## src/rtl/hdmi_colorbar_gen_if.sv

```systemverilog
// Video bus between the colour bar generator and the SiI9134 parallel input pins.
interface hdmi_colorbar_gen_if;
  logic        video_hs;
  logic        video_vs;
  logic        video_de;
  logic [15:0] video_rgb;
  logic        frame_start;

  modport master (
    output video_hs,
    output video_vs,
    output video_de,
    output video_rgb,
    output frame_start
  );

  modport slave (
    input video_hs,
    input video_vs,
    input video_de,
    input video_rgb,
    input frame_start
  );
endinterface

```

## src/rtl/hdmi_colorbar_gen.sv

```systemverilog
// 720p-style raster generator with an 8-bar RGB565 colour pattern for the SiI9134.
// The video bus stays idle until the (synchronised) I2C configuration-done flag is high.
// Optional macro COLORBAR_SCROLL_EN: bars scroll left one pixel per frame.
module hdmi_colorbar_gen #(
  parameter int unsigned H_ACTIVE = 1280,
  parameter int unsigned H_FP     = 110,
  parameter int unsigned H_SYNC   = 40,
  parameter int unsigned H_BP     = 220,
  parameter int unsigned V_ACTIVE = 720,
  parameter int unsigned V_FP     = 5,
  parameter int unsigned V_SYNC   = 5,
  parameter int unsigned V_BP     = 20,
  parameter logic        SYNC_POL = 1'b1
) (
  input  logic                 clk,
  input  logic                 rst,
  input  logic                 cfg_done_i,
  hdmi_colorbar_gen_if.master  video_o
);

  localparam int unsigned H_TOTAL   = H_SYNC + H_BP + H_ACTIVE + H_FP;
  localparam int unsigned V_TOTAL   = V_SYNC + V_BP + V_ACTIVE + V_FP;
  localparam int unsigned HW        = $clog2(H_TOTAL);
  localparam int unsigned VW        = $clog2(V_TOTAL);
  localparam int unsigned BAR_W     = H_ACTIVE / 8;
  localparam int unsigned BW        = (BAR_W > 1) ? $clog2(BAR_W) : 1;
  localparam int unsigned H_ACT_BEG = H_SYNC + H_BP;
  localparam int unsigned H_ACT_END = H_SYNC + H_BP + H_ACTIVE;
  localparam int unsigned V_ACT_BEG = V_SYNC + V_BP;
  localparam int unsigned V_ACT_END = V_SYNC + V_BP + V_ACTIVE;
  localparam logic [HW-1:0] H_LAST  = HW'(H_TOTAL - 1);
  localparam logic [VW-1:0] V_LAST  = VW'(V_TOTAL - 1);

  typedef enum logic {StIdle, StRun} state_e;

  state_e          state_q, state_d;
  logic [1:0]      sync_q;
  logic            cfg_ok;
  logic            advance;
  logic [HW-1:0]   h_cnt_q, h_cnt_d;
  logic [VW-1:0]   v_cnt_q, v_cnt_d;
  logic            h_last, v_last, h_act, v_act;
  logic [BW-1:0]   bar_px_q, bar_px_d;
  logic [2:0]      bar_idx_q, bar_idx_d;
  logic [BW-1:0]   off_px;
  logic [2:0]      off_idx;
  logic            hs_q, hs_d, vs_q, vs_d, de_q, de_d, fs_q, fs_d;
  logic [15:0]     rgb_q, rgb_d;

  function automatic logic [15:0] bar_color(input logic [2:0] idx);
    logic [15:0] c;
    unique case (idx)
      3'd0:    c = 16'hFFFF;
      3'd1:    c = 16'hFFE0;
      3'd2:    c = 16'h07FF;
      3'd3:    c = 16'h07E0;
      3'd4:    c = 16'hF81F;
      3'd5:    c = 16'hF800;
      3'd6:    c = 16'h001F;
      default: c = 16'h0000;
    endcase
    return c;
  endfunction

  // Two-flop synchroniser for the config-done level from the I2C clock domain
  always_ff @(posedge clk or posedge rst) begin
    if (rst) sync_q <= 2'b00;
    else     sync_q <= {sync_q[0], cfg_done_i};
  end

  assign cfg_ok = sync_q[1];

  // FSM state register
  always_ff @(posedge clk or posedge rst) begin
    if (rst) state_q <= StIdle;
    else     state_q <= state_d;
  end

  // FSM next state
  always_comb begin
    state_d = state_q;
    unique case (state_q)
      StIdle: if (cfg_ok)  state_d = StRun;
      StRun:  if (!cfg_ok) state_d = StIdle;
      default: state_d = StIdle;
    endcase
  end

  assign advance = (state_q == StRun) && cfg_ok;
  assign h_last  = (h_cnt_q == H_LAST);
  assign v_last  = (v_cnt_q == V_LAST);
  assign h_act   = (32'(h_cnt_q) >= H_ACT_BEG) && (32'(h_cnt_q) < H_ACT_END);
  assign v_act   = (32'(v_cnt_q) >= V_ACT_BEG) && (32'(v_cnt_q) < V_ACT_END);

  // Raster counters; cleared on the edge that leaves RUN and held at 0 in IDLE
  always_comb begin
    h_cnt_d = '0;
    v_cnt_d = '0;
    if (advance) begin
      h_cnt_d = h_last ? '0 : h_cnt_q + HW'(1);
      v_cnt_d = v_cnt_q;
      if (h_last) v_cnt_d = v_last ? '0 : v_cnt_q + VW'(1);
    end
  end

  // Bar position of the pixel at h_cnt_q: reloaded with the scroll offset just before the
  // first active pixel, then stepped once per active pixel
  always_comb begin
    bar_px_d  = bar_px_q;
    bar_idx_d = bar_idx_q;
    if (32'(h_cnt_d) == H_ACT_BEG) begin
      bar_px_d  = off_px;
      bar_idx_d = off_idx;
    end else if (h_act) begin
      if (32'(bar_px_q) == BAR_W - 1) begin
        bar_px_d  = '0;
        bar_idx_d = bar_idx_q + 3'd1;
      end else begin
        bar_px_d  = bar_px_q + BW'(1);
      end
    end
  end

`ifdef COLORBAR_SCROLL_EN
  logic [BW-1:0] off_px_q, off_px_d;
  logic [2:0]    off_idx_q, off_idx_d;

  // Scroll offset kept as (bar, pixel-in-bar) so it wraps at H_ACTIVE without a divider;
  // it steps at the frame wrap so the frame it belongs to starts with the new value
  always_comb begin
    off_px_d  = off_px_q;
    off_idx_d = off_idx_q;
    if (state_q != StRun) begin
      off_px_d  = '0;
      off_idx_d = '0;
    end else if (advance && h_last && v_last) begin
      if (32'(off_px_q) == BAR_W - 1) begin
        off_px_d  = '0;
        off_idx_d = off_idx_q + 3'd1;
      end else begin
        off_px_d  = off_px_q + BW'(1);
      end
    end
  end

  // Scroll offset register
  always_ff @(posedge clk or posedge rst) begin
    if (rst) begin
      off_px_q  <= '0;
      off_idx_q <= '0;
    end else begin
      off_px_q  <= off_px_d;
      off_idx_q <= off_idx_d;
    end
  end

  assign off_px  = off_px_q;
  assign off_idx = off_idx_q;
`else
  assign off_px  = '0;
  assign off_idx = '0;
`endif

  // Counter and bar registers
  always_ff @(posedge clk or posedge rst) begin
    if (rst) begin
      h_cnt_q   <= '0;
      v_cnt_q   <= '0;
      bar_px_q  <= '0;
      bar_idx_q <= '0;
    end else begin
      h_cnt_q   <= h_cnt_d;
      v_cnt_q   <= v_cnt_d;
      bar_px_q  <= bar_px_d;
      bar_idx_q <= bar_idx_d;
    end
  end

  // FSM outputs: decode of the current counters, registered below
  always_comb begin
    hs_d  = ~SYNC_POL;
    vs_d  = ~SYNC_POL;
    de_d  = 1'b0;
    rgb_d = 16'h0000;
    fs_d  = 1'b0;
    if (state_q == StRun) begin
      if (32'(h_cnt_q) < H_SYNC) hs_d = SYNC_POL;
      if (32'(v_cnt_q) < V_SYNC) vs_d = SYNC_POL;
      de_d  = h_act && v_act;
      rgb_d = de_d ? bar_color(bar_idx_q) : 16'h0000;
      fs_d  = (h_cnt_q == '0) && (v_cnt_q == '0);
    end
  end

  // Output registers
  always_ff @(posedge clk or posedge rst) begin
    if (rst) begin
      hs_q  <= ~SYNC_POL;
      vs_q  <= ~SYNC_POL;
      de_q  <= 1'b0;
      rgb_q <= 16'h0000;
      fs_q  <= 1'b0;
    end else begin
      hs_q  <= hs_d;
      vs_q  <= vs_d;
      de_q  <= de_d;
      rgb_q <= rgb_d;
      fs_q  <= fs_d;
    end
  end

  assign video_o.video_hs    = hs_q;
  assign video_o.video_vs    = vs_q;
  assign video_o.video_de    = de_q;
  assign video_o.video_rgb   = rgb_q;
  assign video_o.frame_start = fs_q;

endmodule

```

## src/flat_wrapper.sv

```systemverilog
// flat-port wrapper written by rule: the top's interface ports become plain ports
module hdmi_colorbar_gen_flat 
#(
  parameter int unsigned H_ACTIVE = 1280,
  parameter int unsigned H_FP     = 110,
  parameter int unsigned H_SYNC   = 40,
  parameter int unsigned H_BP     = 220,
  parameter int unsigned V_ACTIVE = 720,
  parameter int unsigned V_FP     = 5,
  parameter int unsigned V_SYNC   = 5,
  parameter int unsigned V_BP     = 20,
  parameter logic        SYNC_POL = 1'b1
)
  (clk, rst, cfg_done_i, video_o_video_hs, video_o_video_vs, video_o_video_de, video_o_video_rgb, video_o_frame_start);
  hdmi_colorbar_gen_if video_o_i ();
  input  logic clk;
  input  logic rst;
  input  logic cfg_done_i;
  output wire logic [$bits(video_o_i.video_hs)-1:0] video_o_video_hs;
  output wire logic [$bits(video_o_i.video_vs)-1:0] video_o_video_vs;
  output wire logic [$bits(video_o_i.video_de)-1:0] video_o_video_de;
  output wire logic [$bits(video_o_i.video_rgb)-1:0] video_o_video_rgb;
  output wire logic [$bits(video_o_i.frame_start)-1:0] video_o_frame_start;
  assign video_o_video_hs = video_o_i.video_hs;
  assign video_o_video_vs = video_o_i.video_vs;
  assign video_o_video_de = video_o_i.video_de;
  assign video_o_video_rgb = video_o_i.video_rgb;
  assign video_o_frame_start = video_o_i.frame_start;
  hdmi_colorbar_gen #(.H_ACTIVE(H_ACTIVE), .H_FP(H_FP), .H_SYNC(H_SYNC), .H_BP(H_BP), .V_ACTIVE(V_ACTIVE), .V_FP(V_FP), .V_SYNC(V_SYNC), .V_BP(V_BP), .SYNC_POL(SYNC_POL)) u_core (.clk(clk), .rst(rst), .cfg_done_i(cfg_done_i), .video_o(video_o_i));
endmodule
```

## config.mk

```make
export PLATFORM = asap7
export DESIGN_NAME = hdmi_colorbar_gen_flat
export DESIGN_NICKNAME = d
export VERILOG_FILES = /design/src/rtl/hdmi_colorbar_gen_if.sv /design/src/rtl/hdmi_colorbar_gen.sv /design/src/flat_wrapper.sv
export SDC_FILE = /design/constraint.sdc
export NUM_CORES = 1
export LEC_CHECK = 0
export BUFFER_PORTS_ARGS = -buffer_cell BUFx2_ASAP7_75t_R
export CORE_MARGIN = 2
export CORE_UTILIZATION = 59
export CORNER = TC
export CTS_CLUSTER_SIZE = 8
export DETAILED_ROUTE_END_ITERATION = 12
export PLACE_DENSITY = 0.88
export SLEW_MARGIN = 15
export SYNTH_ARGS = -nofsm -noshare
export SYNTH_HDL_FRONTEND = slang
export SYNTH_SLANG_ARGS = --single-unit
```

## constraint.sdc

```tcl
# times in ps, capacitances in fF
create_clock -name clk -period 402 [get_ports clk]
set_clock_uncertainty 5 [all_clocks]
set_input_delay 20.1 -clock clk [delete_from_list [all_inputs] [get_ports clk]]
set_output_delay 20.1 -clock clk [all_outputs]
set_load 0.5 [all_outputs]
```

### Yosys cells after proc, flatten, opt, wreduce, memory -nomap -nowiden

Index checks and enable logic that the tools add are counted.

* register bits: 55
* output and inout bits: 20
* word-level logic and storage cells: 64

* $add $sub $neg: 4
* magnitude comparators: 6
* equality and inequality tests: 11
* muxes and demuxes: 21
* reductions and logical operators: 11

Operators by type and width (number)
* one-hot mux 16 bit (7 select lines): 1
* 2-to-1 mux 16 bit: 2
* 2-to-1 mux 10 bit: 3
* 2-to-1 mux 8 bit: 3
* 2-to-1 mux 11 bit: 2
* adder 11 x 1 -> 11 bit (second input constant): 1
* == test 11 bit (second input constant): 1
* == test 11 x 9 -> 1 bit (second input constant): 1
* >= comparator 11 x 9 -> 1 bit (second input constant): 1
* logical NOT 11 bit: 1
* < comparator 11 bit (second input constant): 1
* < comparator 11 x 6 -> 1 bit (second input constant): 1
* adder 10 x 1 -> 10 bit (second input constant): 1
* == test 10 bit (second input constant): 1
* >= comparator 10 x 5 -> 1 bit (second input constant): 1
* logical NOT 10 bit: 1
* < comparator 10 bit (second input constant): 1
* < comparator 10 x 3 -> 1 bit (second input constant): 1
* == test 3 bit (second input constant): 3
* 2-to-1 mux 3 bit: 3
* adder 8 x 1 -> 8 bit (second input constant): 1
* == test 8 bit (second input constant): 1
* 2-to-1 mux 1 bit: 7
* == test 3 x 2 -> 1 bit (second input constant): 2
* other kinds (7): 12

### Depth between registers and ports, before layout

Gate-level depths: netlist of the first run.

* depth in word-level cells: 6
* depth in mapped cells: 10
* depth with buffers taken out: 6

### Worst setup path before layout of the first run

No wires, ideal clock.

* path type: register to register
* from: reg u_core.h_cnt_q[1]
* to: reg u_core.bar_px_q[2]
* library setup time: 19.8 ps
* arrival: 314.6 ps
* slack: 62.5 ps
* stages on the path, launching flop included: 10
* buffers on the path: 3
* cells stage by stage: DFFASRHQNx1 -> OR4x1 -> BUFx3 -> OR3x1 -> OAI21x1 -> OA211x2 -> BUFx3 -> OR5x1 -> BUFx6f -> AND3x2

* longest elaborated chain between the ends: 5
* elaborated cells between the ends (all ways): 10

Ends and longest elaborated chain
* start: declaration: RTL line hdmi_colorbar_gen.sv:40 `logic [HW-1:0] h_cnt_q, h_cnt_d;`
* start signal: assignment: RTL line hdmi_colorbar_gen.sv:172 `h_cnt_q <= h_cnt_d;`
* adder 11 x 1 -> 11 bit or == test 11 bit (tied branches): RTL line hdmi_colorbar_gen.sv:100, hdmi_colorbar_gen.sv:90
* 2-to-1 mux 11 bit *: RTL line hdmi_colorbar_gen.sv:100 `h_cnt_d = h_last ? '0 : h_cnt_q + HW'(1);`
* 2-to-1 mux 11 bit *: RTL line hdmi_colorbar_gen.sv:99 `if (advance) begin`
* via u_core.h_cnt_d[7]: RTL line hdmi_colorbar_gen.sv:40
* == test 11 x 9 -> 1 bit *: RTL line hdmi_colorbar_gen.sv:111 `if (32'(h_cnt_d) == H_ACT_BEG) begin`
* 2-to-1 mux 8 bit or nonzero test 2 bit (tied branches)
* end signal: assignment: RTL line hdmi_colorbar_gen.sv:174 `bar_px_q <= bar_px_d;`
* end: declaration: RTL line hdmi_colorbar_gen.sv:43 `logic [BW-1:0] bar_px_q, bar_px_d;`

The timed path passes the listed nets; every way through them passes the cells marked *.
A chain may end at the register's enable or synchronous reset.

### Worst setup path in the final report of the first run

* from: reg u_core.h_cnt_q[2]
* to: reg u_core.bar_px_q[2]

Same word-level chain as after synthesis.

==> impl_metrics.toml, run 1 <==
[clocking]
clk_pin_slew_ps = 36
htree_levels = 2
cts_tree = "done"
cts.sinks = 42
clk_path_buf_depth = 2
cts_buffers = 5
postCtsSetupBuffers = 0
cts-root-buf = "BUFx2"
clk_latency_ps = 54

[timing]
rsz0062_at_grt = "no"
tightest_slew_ps = 181
finalSetupViolations = 0
clock.fmax_ghz = 2.64
timing.hold.ws_ps = -0.379
hold_viol_final = 1
layout_min_cycle_time_ps = 379
tns_ps = 0
maxSlewViolCount = 0
period_share = 0.942
timing.slew.headroom = 0.435

[run]
cap_violations = 0

[floorplan]
fp-row-count = 27
core_um2 = 55.1
ioPinCount = 23
die_area_um2 = 135
die_w_um = 11.6
initial_core_util = 0.621
die_h_um = 11.6

[critical_path]
rrSetupSlack_ps = 23
r2r_cells = 7
critPathKind = "flop to flop"
required_ps = 433
rr_endpoint = "u_core.bar_px_q[2]"
crit_end = "u_core.bar_px_q[2]"
crit_path_end_kind = "flop"
cp-start-kind = "flop"
critPathLaunch = "u_core.h_cnt_q[2]"
arrival_ps = 410
r2r-start = "u_core.h_cnt_q[2]"
cp_max_fo = 8

[logic_synthesis]
synth.distinct_cells = 28
seq_area_frac_synth = 0.465
netlist_top_cells_area = "DFFASRHQNx1 (47%), BUFx2 (4.7%), XOR2x2 (4.2%)"
ys_seq_elements = 42
synth_top_cell_area_share = 0.465
netlist_instances = 233
yosysTopAreaCell = "DFFASRHQNx1"
synthesis.area_um2 = 34.2
ys_warn_count = 1
synth_area_per_cell_um2 = 0.147

[detailed_routing]
wl_per_cell_um = 1.69
firstDrtPassIters = 3
detail_route.iter0.violations = 105
avgViaCountPerCell = 6.36
dr_wl_m4_um = 55
wirelength_um = 581
drcViolationCount = 0
vias = 2189
antenna_left = 0
wl_m2_um = 220
wl_m3_um = 292

[power_and_ir_drop]
static-leakage-power_nw = 30.0
peakVddDrop_v = 0.00129
power.share.clock = 0.388
p_seq_frac = 0.520
intPower_mw = 0.0931
p_comb_frac = 0.092
power.net_switching_mw = 0.0459
power_density_mw_per_mm2 = 3590
netSwitchingFraction = 0.330

[global_routing]
grt_pass1_vias = 2021
grt_first_pass_wirelength_um = 949
grt_max_degree = 24
grt-ovfl-total = 0
globalRouteTotalUtil = 0.0526

[final_layout]
layout_common_cells = "DFFASRHQNx1 (42), TIEHIx1 (42), BUFx2 (32)"
area.growth.synth_to_final_pct = 13.2
final_nets = 293
layout-drive-gt1-share = 0.331
n_antenna_cell = 0

[placement]
hpwl_um = 453
gp_congestion = 0.571
port-buffer-count = 22

[status]
run_status = "finished with violations"
violations = "hold timing"

[hold_path]
min_path_type = "primary input to asynchronous set/reset pin"
power groups by stage:
stage               registers (mW)  logic, mW  clock network (mW)
finish                      0.0724     0.0128              0.0539
global route                0.0724     0.0137              0.0574
CTS                         0.0724     0.0126              0.0539
detailed placement          0.0750     0.0121                   0
global placement            0.0750     0.0120                   0
floorplan                   0.0751    0.00965                   0
state kept, by name, indices dropped and copies added, names as in the netlist, 2 cells and up:
signal / cells
u_core.h_cnt_q: 11
u_core.v_cnt_q: 10
u_core.bar_px_q: 8
u_core.bar_idx_q: 3
u_core.video_o.video_rgb: 3
u_core.sync_q: 2
cell families (layout without fill, tap and decap cells):
logic type,count (synthesis),after routing,synth area share
simple gates,95,95,0.276
compound gates,27,27,0.0856
xor+xnor,17,17,0.0797
buf+inv,51,67,0.0925
flops,42,42,0.465
other cells,1,42,0.00128
layout make-up:
cell class	instances	area, µm²
Tie cell	42	1.84
Multi-Input combinational cell	139	15.1
Sequential cell	42	15.9
Clock buffer	7	0.510
Fill cell	276	16.4
Inverter	25	1.09
Tap cell	54	1.57
Timing Repair Buffer	35	2.70
worst max-delay path, cell delays in order, from the launching register on:
cell and delay [ps]:
DFFASRHQNx1 79, OR4x1 66, OR3x1 47, XOR2x2 39
AND2x4 19, OR5x1 38, BUFx3 34, AND3x2 30
layer usage:
metal / track usage / part of all wire
M7: 0 / 0
M6: 0 / 0
M5: 0.0139 / 0.021
M2: 0.118 / 0.38
M3: 0.104 / 0.50
M4: 0.0208 / 0.095
stage by stage:
step	total power, mW	instances	setup WS (ps)	cell area (µm²)	utilization
floorplan	0.0847	274	62.5	36.0	-
global placement	0.0870	334	42.0	38.0	0.689
detailed placement	0.0871	334	35.3	38.0	0.689
CTS	0.139	344	28.2	38.7	0.703
global route	0.143	344	16.4	38.7	0.703
finish	0.139	344	23.4	38.7	0.703
repair_timing:
action / in CTS / in global routing
gates resized for setup: 0 / 0
setup endpoints to repair: 0 / 0
hold buffers: 3 / 0
hold endpoints to repair: 1 / 0
cells in the mapped netlist (all sizes together):
master     count
AND2          22
AOI21          3
XOR2           9
OR5            3
AND4           6
TIEHI          1
XNOR2          8
OR3            8
NOR3           2
OA211          3
AND3          14
AO22           1
NAND3          1
OA21           6
OR4           14
INV           25
AND5           3
AO21           5
BUF           26
NOR2          12
NAND2          6
OAI21          9
OR2            4
DFFASRHQN     42
how the worst min path moves through the flow:
| stage | slack (ps) | end | cells after the start | start |
|---|---|---|---|---|
| after CTS | 0.6 | u_core.bar_px_q[6] | 2 | rst |
| final | -0.4 | u_core.bar_px_q[6] | 2 | rst |
| after global placement | 21 | u_core.sync_q[0] | 1 | cfg_done_i |
| after global routing | 2 | u_core.bar_px_q[6] | 2 | rst |
| after floorplan | 5 | u_core.sync_q[0] | 0 | cfg_done_i |
| after detailed placement | 21 | u_core.sync_q[0] | 1 | cfg_done_i |
Power figures use the tool's default switching activity.
==> run 2: changes to the inputs <==
--- a/config.mk
+++ b/config.mk
@@ -5,9 +5,10 @@
 export SDC_FILE = /design/constraint.sdc
 export NUM_CORES = 1
 export LEC_CHECK = 0
+export ABC_AREA = 1
 export BUFFER_PORTS_ARGS = -buffer_cell BUFx2_ASAP7_75t_R
 export CORE_MARGIN = 2
-export CORE_UTILIZATION = 59
+export CORE_UTILIZATION = 60
 export CORNER = TC
 export CTS_CLUSTER_SIZE = 8
 export DETAILED_ROUTE_END_ITERATION = 12
==> run 2 against run 1 <==
The flow now finishes without violations. Critical path type unchanged. Global-route usage is 0.086 points higher. Largest power group is now clock. Via count rose by 16%. Critical endpoint is now u_core.bar_idx_q[1]. Area after synthesis grew 16%. Die area rose by 9.3%. Largest cell class is now multi-input gates.
==> impl_metrics.toml, run 2 <==
[timing]
clock.fmax_ghz = 2.63
layout_min_cycle_time_ps = 380
tns_ps = 0
hold_viol_final = 0
tightest_slew_ps = 158
timing.hold.ws_ps = 6.35
timing.slew.headroom = 0.506
finalSetupViolations = 0
maxSlewViolCount = 0
rsz0062_at_grt = "no"
period_share = 0.945
final.setup.worst_slack_ps = 22.2

[placement]
port-buffer-count = 22
hpwl_um = 501
gp_congestion = 0.591
dpl_cell_area_um2 = 44.3
place_ws_ps = 11.3
dp.cells = 409

[run]
cap_violations = 0

[logic_synthesis]
synth_top_cell_area_share = 0.400
synthesis.area_um2 = 39.8
synth_most_common_cell = "INVx1"
ys_warn_count = 1
synth_common_cells = "INVx1 (50), DFFASRHQNx1 (42), NOR2x1 (33)"
async_flop_share = 1.00
ys_seq_elements = 42
synth.distinct_cells = 31
netlist_instances = 297
netlist_top_cells_area = "DFFASRHQNx1 (40%), NOR2x1 (7.3%), INVx1 (5.5%)"
synthFlopType = "DFFASRHQNx1"
synth_area_per_cell_um2 = 0.134
yosysTopAreaCell = "DFFASRHQNx1"
seq_area_frac_synth = 0.400

[power_and_ir_drop]
p_total_mw = 0.163
p_comb_frac = 0.093
p_seq_frac = 0.444
static-leakage-power_nw = 33.9
peakVddDrop_v = 0.00139
netSwitchingFraction = 0.303
intPower_mw = 0.114
power_density_mw_per_mm2 = 3580
power.share.clock = 0.463
power.net_switching_mw = 0.0496

[detailed_routing]
wirelength_um = 629
drcViolationCount = 0
avgViaCountPerCell = 6.02
firstDrtPassIters = 3
detail_route.iter0.violations = 67
antenna_left = 0
vias = 2545
wl_per_cell_um = 1.49

[clocking]
cts_resized = 0
clk_latency_ps = 55
clk_pin_slew_ps = 36
cts_buffers = 5
cts_tree = "done"
cts-root-buf = "BUFx2"
clk_path_buf_depth = 2
cts.sinks = 42
htree_levels = 2

[global_routing]
grt-ovfl-total = 0
grt_pass1_vias = 2276
globalRouteTotalUtil = 0.0535
grt_first_pass_wirelength_um = 1080
grt_max_degree = 25

[final_layout]
largest_reg_flops = 11
top_regs = "u_core.h_cnt_q (11), u_core.v_cnt_q (10), u_core.bar_px_q (8)"
regMostFlops = "u_core.h_cnt_q"
layout-drive-gt1-share = 0.258
finalNonFillerCells = 423
fin_util = 0.724
area.growth.synth_to_final_pct = 14.6
nFillCells = 330
fin_area_um2 = 45.6
final_common_cell = "INVx1"
final_nets = 367
layout_common_cells = "INVx1 (50), DFFASRHQNx1 (42), TIEHIx1 (42)"
n_antenna_cell = 0

[floorplan]
core_um2 = 63.0
die_w_um = 12.1
initial_core_util = 0.632
die_area_um2 = 147
die_h_um = 12.1
ioPinCount = 23
fp-row-count = 29

[critical_path]
cp_max_fo = 6
critical_path.top_delay_family = "simple AND/OR/NAND/NOR gates"
slowest_stage = "DFFASRHQNx1"
arrival_ps = 412
max_stage_delay_ps = 83
critPathKind = "flop to flop"
cp-start-kind = "flop"
crit_path_frequent_cell = "NAND2x2"
required_ps = 434
cp_cell_sequence = "NOR2x1 -> NAND2x2 -> NOR2x2 -> NAND3x1 -> NAND2x2 -> OAI21x1 -> NOR2x2 -> AOI21x1 -> OAI21x1 -> NAND2x2"
path_buf_inv = 0
crit_path_end_kind = "flop"

[status]
run_status = "finished clean"

[hold_path]
min_path_type = "primary input to flop"
[run 2: cell count changes in the layout (fill, tap and decap cells not counted), sizes merged, moves of 4 or more]
cell	delta
NAND2	+23
OR3	-7
OAI21	+7
NAND3	+4
INV	+27
AO21	+4
AOI21	+12
NOR2	+25
OR4	-14
NOR3	+9
XNOR2	-7
[run 2: kinds of logic (layout without fill, tap and decap cells)]
group	Yosys count	count (layout)	share of synthesized area
flip-flops	42	42	0.400
XOR/XNOR	9	9	0.0363
buffers and inverters	69	96	0.0919
AND/OR/NAND/NOR	126	126	0.330
other	1	42	0.00110
AO/OA/AOI/OAI	50	50	0.141
[run 2: power groups by stage]
stage / Sequential [mW] / Combinational (mW) / Clock (mW)
2_1_floorplan: 0.0753 / 0.0115 / 0
3_3_place_gp: 0.0753 / 0.0141 / 0
3_5_place_dp: 0.0754 / 0.0142 / 0
4_1_cts: 0.0727 / 0.0149 / 0.0768
5_1_grt: 0.0725 / 0.0164 / 0.0802
6_report: 0.0725 / 0.0152 / 0.0757
[run 2: area by class of cell]
cell class	instances	area (µm²)	area share
Tap cell	58	1.69	0.0371
Tie cell	42	1.84	0.0403
Sequential cell	42	15.9	0.349
Inverter	52	2.32	0.0508
Multi-Input combinational cell	185	20.2	0.442
Timing Repair Buffer	36	2.77	0.0607
Clock buffer	8	0.889	0.0195
[run 2: final timing paths]
check	from	to	slack [ps]	cells past startpoint
setup / recovery	u_core.h_cnt_q[4]	u_core.bar_idx_q[1]	22	10
hold / removal	cfg_done_i	u_core.sync_q[0]	6	4
setup reg to reg	u_core.h_cnt_q[4]	u_core.bar_idx_q[1]	22	10
hold reg to reg	u_core.sync_q[0]	u_core.sync_q[1]	40	1
max in group asynchronous	rst	u_core.v_cnt_q[4]	277	4
min in group asynchronous	rst	u_core.bar_idx_q[1]	8	3
[run 2: timing repair]
| item | 4_1_cts | 5_1_grt |
|---|---|---|
| setup endpoints to repair | 0 | 5 |
| endpoints found under the hold margin | 19 | 0 |
| hold buffers | 4 | 0 |
| setup buffers | 0 | 2 |
[run 2: layer usage]
metal,wire [µm],track usage,up-vias
M6,0,0,0
M4,58,0.0147,6
M2,264,0.137,1410
M7,0,0,-
M3,298,0.0990,111
M1,-,-,1018
M5,8,0.0104,0
[run 2: tightest hold or removal path, stage by stage]
cell and delay (ps):
BUFx2 15, BUFx2 17, BUFx2 17, BUFx2 17
==> run 3: changes to the inputs <==
--- a/config.mk
+++ b/config.mk
@@ -8,11 +8,11 @@
 export ABC_AREA = 1
 export BUFFER_PORTS_ARGS = -buffer_cell BUFx2_ASAP7_75t_R
 export CORE_MARGIN = 2
-export CORE_UTILIZATION = 60
+export CORE_UTILIZATION = 50
 export CORNER = TC
 export CTS_CLUSTER_SIZE = 8
 export DETAILED_ROUTE_END_ITERATION = 12
-export PLACE_DENSITY = 0.88
+export PLACE_DENSITY = 0.77
 export SLEW_MARGIN = 15
 export SYNTH_ARGS = -nofsm -noshare
 export SYNTH_HDL_FRONTEND = slang
==> run 3 against run 2 <==
Critical endpoint is now u_core.bar_idx_q[0]. Worst setup slack gained 0.94 ps. Non-clock buffer count shrank 1. Routed wire length grew 1.4%. Count of clock-buffer cells in the layout shrank 1. Register-to-register slack is essentially flat. Via count shrank 1.2%. Clock power shrank 28%.
==> impl_metrics.toml, run 3 (synthesis gave the netlist of run 2 again) <==
[final_layout]
multi_input_area_um2 = 20.2
finalNonFillerCells = 427
fin_util = 0.592
area.growth.synth_to_final_pct = 13.8
top_regs = "u_core.h_cnt_q (11), u_core.v_cnt_q (10), u_core.bar_px_q (8)"
largest_reg_flops = 11
layout_common_cells = "INVx1 (50), DFFASRHQNx1 (42), TIEHIx1 (42)"
regMostFlops = "u_core.h_cnt_q"
layout-drive-gt1-share = 0.253
nFillCells = 431
final_nets = 366
final_common_cell = "INVx1"
fin_area_um2 = 45.3
seq_area_um2 = 15.9
n_antenna_cell = 0

[clocking]
cts.sinks = 42
clk_path_buf_depth = 2
clk_pin_slew_ps = 35
cts_tree = "done"
cts-root-buf = "BUFx2"
clk_latency_ps = 53
cts_buffers = 5
htree_levels = 2

[floorplan]
die_w_um = 12.9
ioPinCount = 23
die_area_um2 = 167
die_h_um = 12.9
initial_core_util = 0.520
core_um2 = 76.5
fp-row-count = 32

[timing]
maxSlewViolCount = 0
tns_ps = 0
layout_min_cycle_time_ps = 379
tightest_slew_ps = 162
hold_viol_final = 0
timing.slew.headroom = 0.495
period_share = 0.942
rsz0062_at_grt = "no"
clock.fmax_ghz = 2.64
finalSetupViolations = 0

[power_and_ir_drop]
peakVddDrop_v = 0.00114
power_density_mw_per_mm2 = 3140
static-leakage-power_nw = 33.2

[detailed_routing]
detail_route.iter0.violations = 48
avgViaCountPerCell = 5.89
wl_per_cell_um = 1.49
firstDrtPassIters = 2
drcViolationCount = 0
antenna_left = 0
wirelength_um = 638
vias = 2515

[critical_path]
cp_max_fo = 7
cp-start-kind = "flop"
critPathKind = "flop to flop"
cp_cell_sequence = "NOR2x2 -> NAND2x2 -> NOR2x2 -> NAND3x1 -> NAND2x2 -> OAI21x1 -> NOR2x2 -> AOI21x1 -> OAI21x1 -> NAND2x2"
crit_path_end_kind = "flop"
arrival_ps = 411
slowest_stage = "DFFASRHQNx1"
max_stage_delay_ps = 77
required_ps = 434

[global_routing]
globalRouteTotalUtil = 0.0482
grt_pass1_vias = 2303
grt_max_degree = 25
grt-ovfl-total = 0
grt_first_pass_wirelength_um = 1070

[run]
cap_violations = 0

[placement]
gp_congestion = 0.555
dpl_cell_area_um2 = 44.5
dp.cells = 416
hpwl_um = 518
port-buffer-count = 22

[status]
run_status = "finished clean"

[hold_path]
min_path_type = "primary input to flop"
run 3: cell types whose count changed in the layout (fill, tap and decap cells not counted), sizes merged:
cell	previous run	this run
BUF	44	42
run 3: through the flow:
| stage | total power [mW] | worst slack [ps] | hold slack [ps] |
|---|---|---|---|
| floorplan | 0.0868 | 35.9 | 4.72 |
| global placement | 0.0897 | 37.8 | 20.6 |
| detailed placement | 0.0898 | 28.6 | 20.8 |
| CTS | 0.144 | 23.8 | 4.62 |
| global route | 0.148 | 7.01 | 1.88 |
| finish | 0.142 | 23.1 | 6.12 |
run 3: worst paths after layout:
check	cells after the start	end	from	slack, ps
worst max-delay path	10	u_core.bar_idx_q[0]	u_core.h_cnt_q[1]	23
worst min-delay path	4	u_core.sync_q[0]	cfg_done_i	6
worst max register to register	10	u_core.bar_idx_q[0]	u_core.h_cnt_q[1]	23
worst min register to register	1	u_core.sync_q[1]	u_core.sync_q[0]	40
max in group asynchronous	4	u_core.h_cnt_q[6]	rst	272
min in group asynchronous	3	u_core.video_o.video_hs	rst	10
run 3: critical path: cells and delay by family, from the launching register on:
| kind | cells | cell delay (ps) |
|---|---|---|
| AND/OR/NAND/NOR | 7 | 186 |
| AO/OA/AOI/OAI | 3 | 89 |
| flip-flops | 1 | 77 |
run 3: layout make-up:
class / count / area share
Clock buffer: 7 / 0.0113
Multi-Input combinational cell: 185 / 0.445
Sequential cell: 42 / 0.351
Inverter: 52 / 0.0512
Timing Repair Buffer: 35 / 0.0592
Tie cell: 42 / 0.0405
Tap cell: 64 / 0.0412
run 3: what timing repair did:
| item | 4_1_cts | 5_1_grt |
|---|---|---|
| endpoints found under the hold margin | 19 | 0 |
| setup buffers | 0 | 0 |
| gates resized for setup | 0 | 0 |
| hold buffers | 4 | 0 |
run 3: power breakdown:
group | switching [mW] | internal, mW
logic | 0.0107 | 0.00448
clock network | 0.0367 | 0.0176
registers | 0.000918 | 0.0716
run 3: routing by layer:
metal / global-route usage / wire length [µm] / vias up
M7: 0 / 0 / -
M3: 0.0917 / 301 / 97
M2: 0.119 / 275 / 1396
M1: - / - / 1015
M5: 0.0100 / 8 / 0
M4: 0.0146 / 53 / 7
M6: 0 / 0 / 0
